### config.mk
export PLATFORM = ihp-sg13g2
export DESIGN_NAME = mem_arbiter_flat
export DESIGN_NICKNAME = d
export VERILOG_FILES = /design/src/rtl/mem_arbiter_if.sv /design/src/rtl/mem_arbiter.sv /design/src/flat_wrapper.sv
export SDC_FILE = /design/constraint.sdc
export NUM_CORES = 1
export LEC_CHECK = 0
export ABC_AREA = 1
export ABC_CLOCK_PERIOD_IN_PS = 1700
export BUFFER_PORTS_ARGS = -buffer_cell sg13g2_buf_2
export CORE_MARGIN = 20
export CORE_UTILIZATION = 38
export DETAILED_ROUTE_END_ITERATION = 8
export PLACE_DENSITY = 0.89
export SYNTH_ARGS = -nofsm -noshare
export SYNTH_HDL_FRONTEND = slang
export SYNTH_SLANG_ARGS = --single-unit
### constraint.sdc
create_clock -name CLK -period 1.7 [get_ports CLK]
set_clock_uncertainty 0.1 [all_clocks]
set_input_delay 0.34 -clock CLK [delete_from_list [all_inputs] [get_ports CLK]]
set_output_delay 0.34 -clock CLK [all_outputs]
set_load 0.01 [all_outputs]
### src/rtl/mem_arbiter_if.sv
// Bundle of per-core icache/dcache request ports and the single RAM port
// shared through mem_arbiter.
interface mem_arbiter_if #(
  parameter int unsigned CPUS = 2
);
  logic [CPUS-1:0]       iREN;
  logic [CPUS-1:0][31:0] iaddr;
  logic [CPUS-1:0]       iwait;
  logic [CPUS-1:0][31:0] iload;

  logic [CPUS-1:0]       dREN;
  logic [CPUS-1:0]       dWEN;
  logic [CPUS-1:0][31:0] daddr;
  logic [CPUS-1:0][31:0] dstore;
  logic [CPUS-1:0]       dwait;
  logic [CPUS-1:0][31:0] dload;

  logic                  ramREN;
  logic                  ramWEN;
  logic [31:0]           ramaddr;
  logic [31:0]           ramstore;
  logic [31:0]           ramload;
  logic [1:0]            ramstate;

  // Arbiter view
  modport slave (
    input  iREN, iaddr, dREN, dWEN, daddr, dstore, ramload, ramstate,
    output iwait, iload, dwait, dload, ramREN, ramWEN, ramaddr, ramstore
  );

  // Cache/RAM environment view
  modport master (
    output iREN, iaddr, dREN, dWEN, daddr, dstore, ramload, ramstate,
    input  iwait, iload, dwait, dload, ramREN, ramWEN, ramaddr, ramstore
  );
endinterface

### src/rtl/mem_arbiter.sv
// Single-ported RAM arbiter for CPUS cores: dcache over icache, round-robin per class.
// Optional icache starvation guard enabled by defining ARB_STARVE_GUARD_EN.
module mem_arbiter #(
  parameter int unsigned CPUS = 2
`ifdef ARB_STARVE_GUARD_EN
  , parameter int unsigned STARVE_LIMIT = 4
`endif
) (
  input logic          CLK,
  input logic          nRST,
  mem_arbiter_if.slave bus
);

  localparam int unsigned CW         = (CPUS > 1) ? $clog2(CPUS) : 1;
  localparam logic [1:0]  RAM_ACCESS = 2'd2;

  typedef enum logic {ARB, XFER} state_e;

  state_e          state_q, state_d;
  logic            gnt_is_d_q, gnt_is_d_d;
  logic [CW-1:0]   gnt_core_q, gnt_core_d;
  logic [CW-1:0]   d_rr_q, d_rr_d;
  logic [CW-1:0]   i_rr_q, i_rr_d;

  logic [CPUS-1:0] d_req;
  logic            d_hit, i_hit;
  logic [CW-1:0]   d_pick, i_pick;
  logic            promo_hit;
  logic [CW-1:0]   promo_pick;
  logic            g_active;
  logic [CW-1:0]   rr_next;

  // Granted requester still holding its enables
  assign g_active = gnt_is_d_q ? (bus.dREN[gnt_core_q] | bus.dWEN[gnt_core_q])
                               : bus.iREN[gnt_core_q];
  assign rr_next  = CW'((32'(gnt_core_q) + 32'd1) % CPUS);

  // Read data is broadcast; each cache qualifies it with its own wait
  always_comb begin : load_fanout
    for (int unsigned c = 0; c < CPUS; c++) begin
      bus.iload[CW'(c)] = bus.ramload;
      bus.dload[CW'(c)] = bus.ramload;
    end
  end

  // Round-robin search per class, starting at the class pointer and wrapping
  always_comb begin : rr_search
    int unsigned idx;
    idx    = 0;
    d_req  = bus.dREN | bus.dWEN;
    d_hit  = 1'b0;
    i_hit  = 1'b0;
    d_pick = '0;
    i_pick = '0;
    for (int unsigned k = 0; k < CPUS; k++) begin
      idx = (32'(d_rr_q) + k) % CPUS;
      if (!d_hit && d_req[CW'(idx)]) begin
        d_hit  = 1'b1;
        d_pick = CW'(idx);
      end
      idx = (32'(i_rr_q) + k) % CPUS;
      if (!i_hit && bus.iREN[CW'(idx)]) begin
        i_hit  = 1'b1;
        i_pick = CW'(idx);
      end
    end
  end

`ifdef ARB_STARVE_GUARD_EN
  logic [CPUS-1:0][2:0] starve_q, starve_d;
  logic                 xfer_done;

  assign xfer_done = (state_q == XFER) && g_active && (bus.ramstate == RAM_ACCESS);

  // Count grants an icache sat through while requesting; clear on its own completion
  always_comb begin : starve_next
    for (int unsigned c = 0; c < CPUS; c++) begin
      starve_d[CW'(c)] = starve_q[CW'(c)];
      if (xfer_done) begin
        if (!gnt_is_d_q && (gnt_core_q == CW'(c))) begin
          starve_d[CW'(c)] = '0;
        end else if (bus.iREN[CW'(c)] && (starve_q[CW'(c)] != 3'd7)) begin
          starve_d[CW'(c)] = starve_q[CW'(c)] + 3'd1;
        end
      end
    end
  end

  // Lowest-index starved icache overrides every dcache request
  always_comb begin : promo_search
    promo_hit  = 1'b0;
    promo_pick = '0;
    for (int unsigned c = 0; c < CPUS; c++) begin
      if (!promo_hit && bus.iREN[CW'(c)] && (32'(starve_q[CW'(c)]) >= STARVE_LIMIT)) begin
        promo_hit  = 1'b1;
        promo_pick = CW'(c);
      end
    end
  end

  always_ff @(posedge CLK or negedge nRST) begin : starve_reg
    if (!nRST) begin
      starve_q <= '0;
    end else begin
      starve_q <= starve_d;
    end
  end
`else
  assign promo_hit  = 1'b0;
  assign promo_pick = '0;
`endif

  // Next state, grant latch and RAM/wait outputs
  always_comb begin : fsm_comb
    state_d      = state_q;
    gnt_is_d_d   = gnt_is_d_q;
    gnt_core_d   = gnt_core_q;
    d_rr_d       = d_rr_q;
    i_rr_d       = i_rr_q;
    bus.ramREN   = 1'b0;
    bus.ramWEN   = 1'b0;
    bus.ramaddr  = '0;
    bus.ramstore = '0;
    bus.iwait    = '1;
    bus.dwait    = '1;

    case (state_q)
      ARB: begin
        if (promo_hit) begin
          gnt_is_d_d = 1'b0;
          gnt_core_d = promo_pick;
          state_d    = XFER;
        end else if (d_hit) begin
          gnt_is_d_d = 1'b1;
          gnt_core_d = d_pick;
          state_d    = XFER;
        end else if (i_hit) begin
          gnt_is_d_d = 1'b0;
          gnt_core_d = i_pick;
          state_d    = XFER;
        end
      end

      XFER: begin
        if (!g_active) begin
          state_d = ARB;
        end else begin
          if (gnt_is_d_q) begin
            // A write wins when a dcache raises both enables
            bus.ramWEN   = bus.dWEN[gnt_core_q];
            bus.ramREN   = bus.dREN[gnt_core_q] & ~bus.dWEN[gnt_core_q];
            bus.ramaddr  = bus.daddr[gnt_core_q];
            bus.ramstore = bus.dstore[gnt_core_q];
          end else begin
            bus.ramREN   = 1'b1;
            bus.ramaddr  = bus.iaddr[gnt_core_q];
          end
          if (bus.ramstate == RAM_ACCESS) begin
            state_d = ARB;
            if (gnt_is_d_q) begin
              bus.dwait[gnt_core_q] = 1'b0;
              d_rr_d                = rr_next;
            end else begin
              bus.iwait[gnt_core_q] = 1'b0;
              i_rr_d                = rr_next;
            end
          end
        end
      end

      default: state_d = ARB;
    endcase
  end

  always_ff @(posedge CLK or negedge nRST) begin : state_reg
    if (!nRST) begin
      state_q    <= ARB;
      gnt_is_d_q <= 1'b0;
      gnt_core_q <= '0;
      d_rr_q     <= '0;
      i_rr_q     <= '0;
    end else begin
      state_q    <= state_d;
      gnt_is_d_q <= gnt_is_d_d;
      gnt_core_q <= gnt_core_d;
      d_rr_q     <= d_rr_d;
      i_rr_q     <= i_rr_d;
    end
  end

endmodule
### src/flat_wrapper.sv
// flat-port wrapper written by rule: the top's interface ports become plain ports
module mem_arbiter_flat 
#(
  parameter int unsigned CPUS = 2

)
  (CLK, nRST, bus_iREN, bus_iaddr, bus_dREN, bus_dWEN, bus_daddr, bus_dstore, bus_ramload, bus_ramstate, bus_iwait, bus_iload, bus_dwait, bus_dload, bus_ramREN, bus_ramWEN, bus_ramaddr, bus_ramstore);
  mem_arbiter_if #(.CPUS(CPUS)) bus_i ();
  input logic CLK;
  input logic nRST;
  input wire logic [$bits(bus_i.iREN)-1:0] bus_iREN;
  input wire logic [$bits(bus_i.iaddr)-1:0] bus_iaddr;
  input wire logic [$bits(bus_i.dREN)-1:0] bus_dREN;
  input wire logic [$bits(bus_i.dWEN)-1:0] bus_dWEN;
  input wire logic [$bits(bus_i.daddr)-1:0] bus_daddr;
  input wire logic [$bits(bus_i.dstore)-1:0] bus_dstore;
  input wire logic [$bits(bus_i.ramload)-1:0] bus_ramload;
  input wire logic [$bits(bus_i.ramstate)-1:0] bus_ramstate;
  output wire logic [$bits(bus_i.iwait)-1:0] bus_iwait;
  output wire logic [$bits(bus_i.iload)-1:0] bus_iload;
  output wire logic [$bits(bus_i.dwait)-1:0] bus_dwait;
  output wire logic [$bits(bus_i.dload)-1:0] bus_dload;
  output wire logic [$bits(bus_i.ramREN)-1:0] bus_ramREN;
  output wire logic [$bits(bus_i.ramWEN)-1:0] bus_ramWEN;
  output wire logic [$bits(bus_i.ramaddr)-1:0] bus_ramaddr;
  output wire logic [$bits(bus_i.ramstore)-1:0] bus_ramstore;
  assign bus_i.iREN = bus_iREN;
  assign bus_i.iaddr = bus_iaddr;
  assign bus_i.dREN = bus_dREN;
  assign bus_i.dWEN = bus_dWEN;
  assign bus_i.daddr = bus_daddr;
  assign bus_i.dstore = bus_dstore;
  assign bus_i.ramload = bus_ramload;
  assign bus_i.ramstate = bus_ramstate;
  assign bus_iwait = bus_i.iwait;
  assign bus_iload = bus_i.iload;
  assign bus_dwait = bus_i.dwait;
  assign bus_dload = bus_i.dload;
  assign bus_ramREN = bus_i.ramREN;
  assign bus_ramWEN = bus_i.ramWEN;
  assign bus_ramaddr = bus_i.ramaddr;
  assign bus_ramstore = bus_i.ramstore;
  mem_arbiter #(.CPUS(CPUS)) u_core (.CLK(CLK), .nRST(nRST), .bus(bus_i));
endmodule
# Yosys cells after proc, flatten, opt, wreduce, memory -nomap -nowiden
# Cells that the tools add are included.
# totals
register_bits,5
inputBits,234
out_inout_bits,198
wordCells,91
# classes
n_addsub,3
n_lt_le_gt_ge,6
n_eq_ne,1
n_mux,60
bitwise,7
reduce_logical,9
# ops
op,count
2-to-1 mux 32 bit,12
2-to-1 mux 1 bit,38
2-to-1 mux 2 bit,8
< comparator 1 x 2 -> 1 bit (second input constant),5
AND reduction 4 bit,2
adder 1 bit (second input constant),3
logical AND 1 bit,3
inverter 1 bit,3
== test 2 bit (second input constant),1
logical NOT 1 bit,2
inverter 2 bit,1
OR 2 bit,1
case mux 1 bit (2 select lines),1
AND reduction 2 bit,1
nonzero test 2 bit,1
bitwise AND 1 bit,1
demux 1 bit (select 1 bit),1
>= comparator 1 bit (second input constant),1
OR 1 bit,1

# Depth between registers and ports, before layout
# logic_depth
word_depth,9
ltp_mapped,11

# Worst setup path before layout
# No wires, ideal clock.
# synth_timing
path_kind,input to output
start,in bus_dWEN[1]
end,out bus_ramstore[10]
t_arrival_ps,909
required_time_ps,1260
path_slack_ps,351
stages,9
cell_sequence,inv_1 -> nand2_1 -> nand2_1 -> nand2_2 -> nand2_2 -> inv_2 -> nand2_2 -> buf_8 -> a21oi_2
# synth_via
elab_chain_len,6
# synth_rtl
element,line,source
start: declaration,flat_wrapper.sv:14,input wire logic [$bits(bus_i.dWEN)-1:0] bus_dWEN;
2-to-1 mux 1 bit (implied by the code) (2 in a row),mem_arbiter.sv:34,assign g_active = gnt_is_d_q ? (bus.dREN[gnt_core_q] | bus.dWEN[gnt_core_q])
OR 1 bit,mem_arbiter.sv:34,
2-to-1 mux 1 bit,mem_arbiter.sv:34,
2-to-1 mux 32 bit,mem_arbiter.sv:145,if (!g_active) begin
2-to-1 mux 32 bit,mem_arbiter.sv:127,case (state_q)
end: declaration,flat_wrapper.sv:26,output wire logic [$bits(bus_i.ramstore)-1:0] bus_ramstore;
# No other way between the ends. The select of a mux whose other input is x is not followed.

# Worst setup path after layout
# layout_timing
start,reg u_core.gnt_core_q
end,out bus_ramaddr[16]
# layout_via
elab_chain_len,6
word_cells_on_any_way,15
classes_between,mux (14); bitwise (1)
# layout_rtl
element,line,source
start: declaration,mem_arbiter.sv:21,"logic [CW-1:0] gnt_core_q, gnt_core_d;"
start signal: assignment,mem_arbiter.sv:185,gnt_core_q <= gnt_core_d;
2-to-1 mux 1 bit (implied by the code) (2 in a row),mem_arbiter.sv:34,
OR 1 bit,mem_arbiter.sv:34,
2-to-1 mux 1 bit,mem_arbiter.sv:34,
2-to-1 mux 32 bit *,mem_arbiter.sv:145,
2-to-1 mux 32 bit *,mem_arbiter.sv:127,
end: declaration,flat_wrapper.sv:25,output wire logic [$bits(bus_i.ramaddr)-1:0] bus_ramaddr;
# Mark *: on every way between the ends. The rest lies on a longest branch, timed or not. The select of a mux whose other input is x is not followed.

==> out/results.tsv <==
stage	metric	value	unit
run_status	status	complete, no violations	
setup_path	r2r setup slk	0.59	ns
setup_path	CP arrival	1.20	ns
drt	# DRC	0	
clocking	TritonCTS clock tree	built	
sta	Worst-Margin Slew	0.2390	ns
cells_and_area	final core utilization	0.5216	
sta	Hold Vio Cnt, Final	0	
clocking	cts bufs inserted	3	
logic_synthesis	Synth area leaders	buf_1 21%, a21oi_1 12%, mux2_1 11%	
drt	via count	3518	
setup_path	Worst path slowest cell	dfrbpq_2	
clocking	Setup Buffers After CTS	0	
sta	max-fanout violation count	0	
sta	Post-Route Setup TNS	0	ns
hold_path	hold endpoint	u_core.d_rr_q	
setup_path	Critical Path Sink Type	primary output	
hold_path	Hold Path Class	reg2reg	
clocking	CTS H-tree depth	1	
cells_and_area	layout cell share with drive strength beyond 1	0.5463	
clocking	CTS max path bufs	2	
sta	RSZ-0062 raised after global routing	true	
global_route	first-pass GRT wire length	26350	um
logic_synthesis	Seq cells post-synth	5	
logic_synthesis	Synth top cells by count	146 x buf_1, 76 x nand2_1, 70 x a21oi_1	
drt	DR WL Metal3	9329	um
setup_path	worst r2r path cells	6	
cells_and_area	Final nets	916	
logic_synthesis	Synth top area share	0.2065	
setup_path	Cell Chain, Critical Path	buf_8 -> buf_2 -> buf_1 -> o21ai_1 -> a21oi_1 -> a21oi_1 -> nor3_2 -> buf_2	
logic_synthesis	Post-Synthesis Cell Area	5131	um^2
drt	vias per cell	5.166	
sta	Setup Viol. Count Final	0	
die	Std-Cell Rows	30	
cells_and_area	Antenna Cells	0	
cells_and_area	multi-input logic area	3266	um^2
logic_synthesis	Syn Nets	747	
global_route	total grt overflow	0	
die	tap cells	0	
setup_path	max incr delay on CP	0.25	ns
global_route	All-Layer GR Usage	0.09749	
power	P per Cell Area	538.8	nW/um^2
logic_synthesis	Post-Syn Instances	513	
logic_synthesis	Yosys cell types	21	
clocking	clk sinks	5	
job	max-cap violation count	0	
clocking	Post-CTS Hold Buffers	0	
place	detailed-placement wirelength estimate	17220	um
place	IO Port Bufs	271	
setup_path	Critical Path RT	1.26	ns
hold_path	hold path cells	2	
sta	final setup margin	0.06454	ns
setup_path	peak fanout along the critical path	8	
drt	WL final	19050	um
drt	Metal4 wire length	182	um
logic_synthesis	register area share after synthesis	0.04774	
drt	Antenna Nets Post-Route	0	
clocking	Worst-path clk slew	0.03	ns
power	Final Total Pwr	3.687	mW
die	Core Footprint	13120	um^2
hold_path	worst min-delay path startpoint	u_core.d_rr_q	
logic_synthesis	Synth area leader	buf_1	
power	leakage	436.7	nW
power	peak supply drop	10490	uV
global_route	vias in the first global route	3572	
sta	fin crit period	1.635	ns
sta	Fin Hold WS	0.1916	ns
drt	WL Metal2	9533	um
place	DP Worst Slack	0.03957	ns
clocking	Root Buffer	buf_4	
sta	number of max-slew violations in the final report	0	
cells_and_area	synthesis-to-finish area growth	33.35	%
die	die area	24400	um^2
global_route	largest net degree at the start of global routing	9	
setup_path	r2r endpoint	u_core.d_rr_q	
die	Initial Util	0.3911	
place	RePlAce Congestion	0.6220	
sta	max_slew headroom	0.9047	
sta	FMAX	0.6114	GHz
logic_synthesis	most frequent cell after synthesis	buf_1	
setup_path	Startpoint Class	flop	
sta	Tcrit/Tclk final	0.9620	
drt	drt pass-1 iters	4	
setup_path	Worst R2R Start	u_core.gnt_core_q	
die	die width	156.2	um
cells_and_area	register area	248.6	um^2
logic_synthesis	number of synthesis warnings	1	
logic_synthesis	Syn Area/Cell	10.00	um^2
global_route	initial antenna violation count	0	
drt	initial drt markers	111	
die	I/O Pins	432	
cells_and_area	fillcell total	823	
logic_synthesis	ys flop type	dfrbpq_1	
clocking	worst skew pair latency	0.16	ns
drt	routed len/inst	27.97	um
die	die extent in y	156.2	um
setup_path	critical path type	reg2out	
-- worst max-delay path, delay by kind of cell (launching register included) --
family	cells	cell delay, ns
buffers and inverters	4	0.47
AND/OR/NAND/NOR	1	0.11
AO/OA/AOI/OAI	3	0.23
flip-flops	1	0.25
-- kinds of logic after synthesis --
logic type | synth area share
AOI/OAI and AO/OA | 0.2740
muxes | 0.1132
DFF | 0.04774
and+or+nand+nor | 0.2472
buffers and inverters | 0.3179
-- final cells by class --
type,instances,area share
Clock inverter,1,0.0007955
Sequential cell,5,0.03633
Clock buffer,3,0.006364
Inverter,45,0.03872
Timing Repair Buffer,327,0.4405
Multi-Input combinational cell,300,0.4773
-- power by group --
part | internal, mW | switching, mW | total [mW]
sequential | 0.243 | 0.0524 | 0.295
clock | 0.0659 | 0.0317 | 0.0980
combinational | 1.43 | 1.86 | 3.29
total | 1.74 | 1.94 | 3.69
-- worst max path at each step --
stage	startpoint	end	slack, ns	depth (start not counted)
after detailed placement	bus_dWEN[1]	bus_ramstore[25]	0.04	11
after CTS	u_core.gnt_core_q	bus_ramstore[1]	0.004	7
after global placement	bus_dWEN[1]	bus_ramaddr[30]	0.07	11
after floorplan	bus_dWEN[1]	bus_ramstore[10]	0.35	9
final	u_core.gnt_core_q	bus_ramaddr[16]	0.06	8
after global routing	bus_dWEN[1]	bus_ramaddr[16]	-0.005	11
-- metrics by stage --
stage                     instances  instance area, um^2
final                           681                 6842
after global routing            681                 6842
after CTS                       681                 6759
after detailed placement        677                 6695
after global placement          677                 6695
after floorplan                 513                 5131
-- placed cells by master, fill, tap and decap left out --
| master | instances |
|---|---|
| inv_1 | 43 |
| buf_4 | 14 |
| dfrbpq_2 | 2 |
| inv_8 | 1 |
| buf_2 | 282 |
| nand2_1 | 76 |
| buf_8 | 3 |
| inv_2 | 1 |
| a21oi_1 | 68 |
| a21oi_2 | 32 |
| nand2b_1 | 2 |
| mux2_1 | 32 |
| dfrbpq_1 | 3 |
| nand3_1 | 5 |
| nor2b_1 | 3 |
| nand2_2 | 6 |
| inv_4 | 1 |
| nor2_1 | 6 |
| o21ai_1 | 37 |
| nor3_1 | 3 |
| nor3_2 | 30 |
| buf_1 | 31 |
-- routing by layer --
layer	global-route usage	share of wire	vias to the layer above
Metal1	-	-	1888
Metal2	0.2194	0.50	1575
Metal3	0.1738	0.49	55
Metal4	0.001524	0.0096	0
Metal5	0	0	-
-- registers in the layout (all words and copies together) (netlist names) --
register and flops:
u_core.d_rr_q 1, u_core.state_q 1, u_core.gnt_core_q 1, u_core.i_rr_q 1
u_core.gnt_is_d_q 1
-- what timing repair did --
action | CTS | global route
setup endpoints to repair | 40 | 64
resized for setup | 4 | 22
pin swaps | 0 | 0
(Power assumes the default switching activity.)
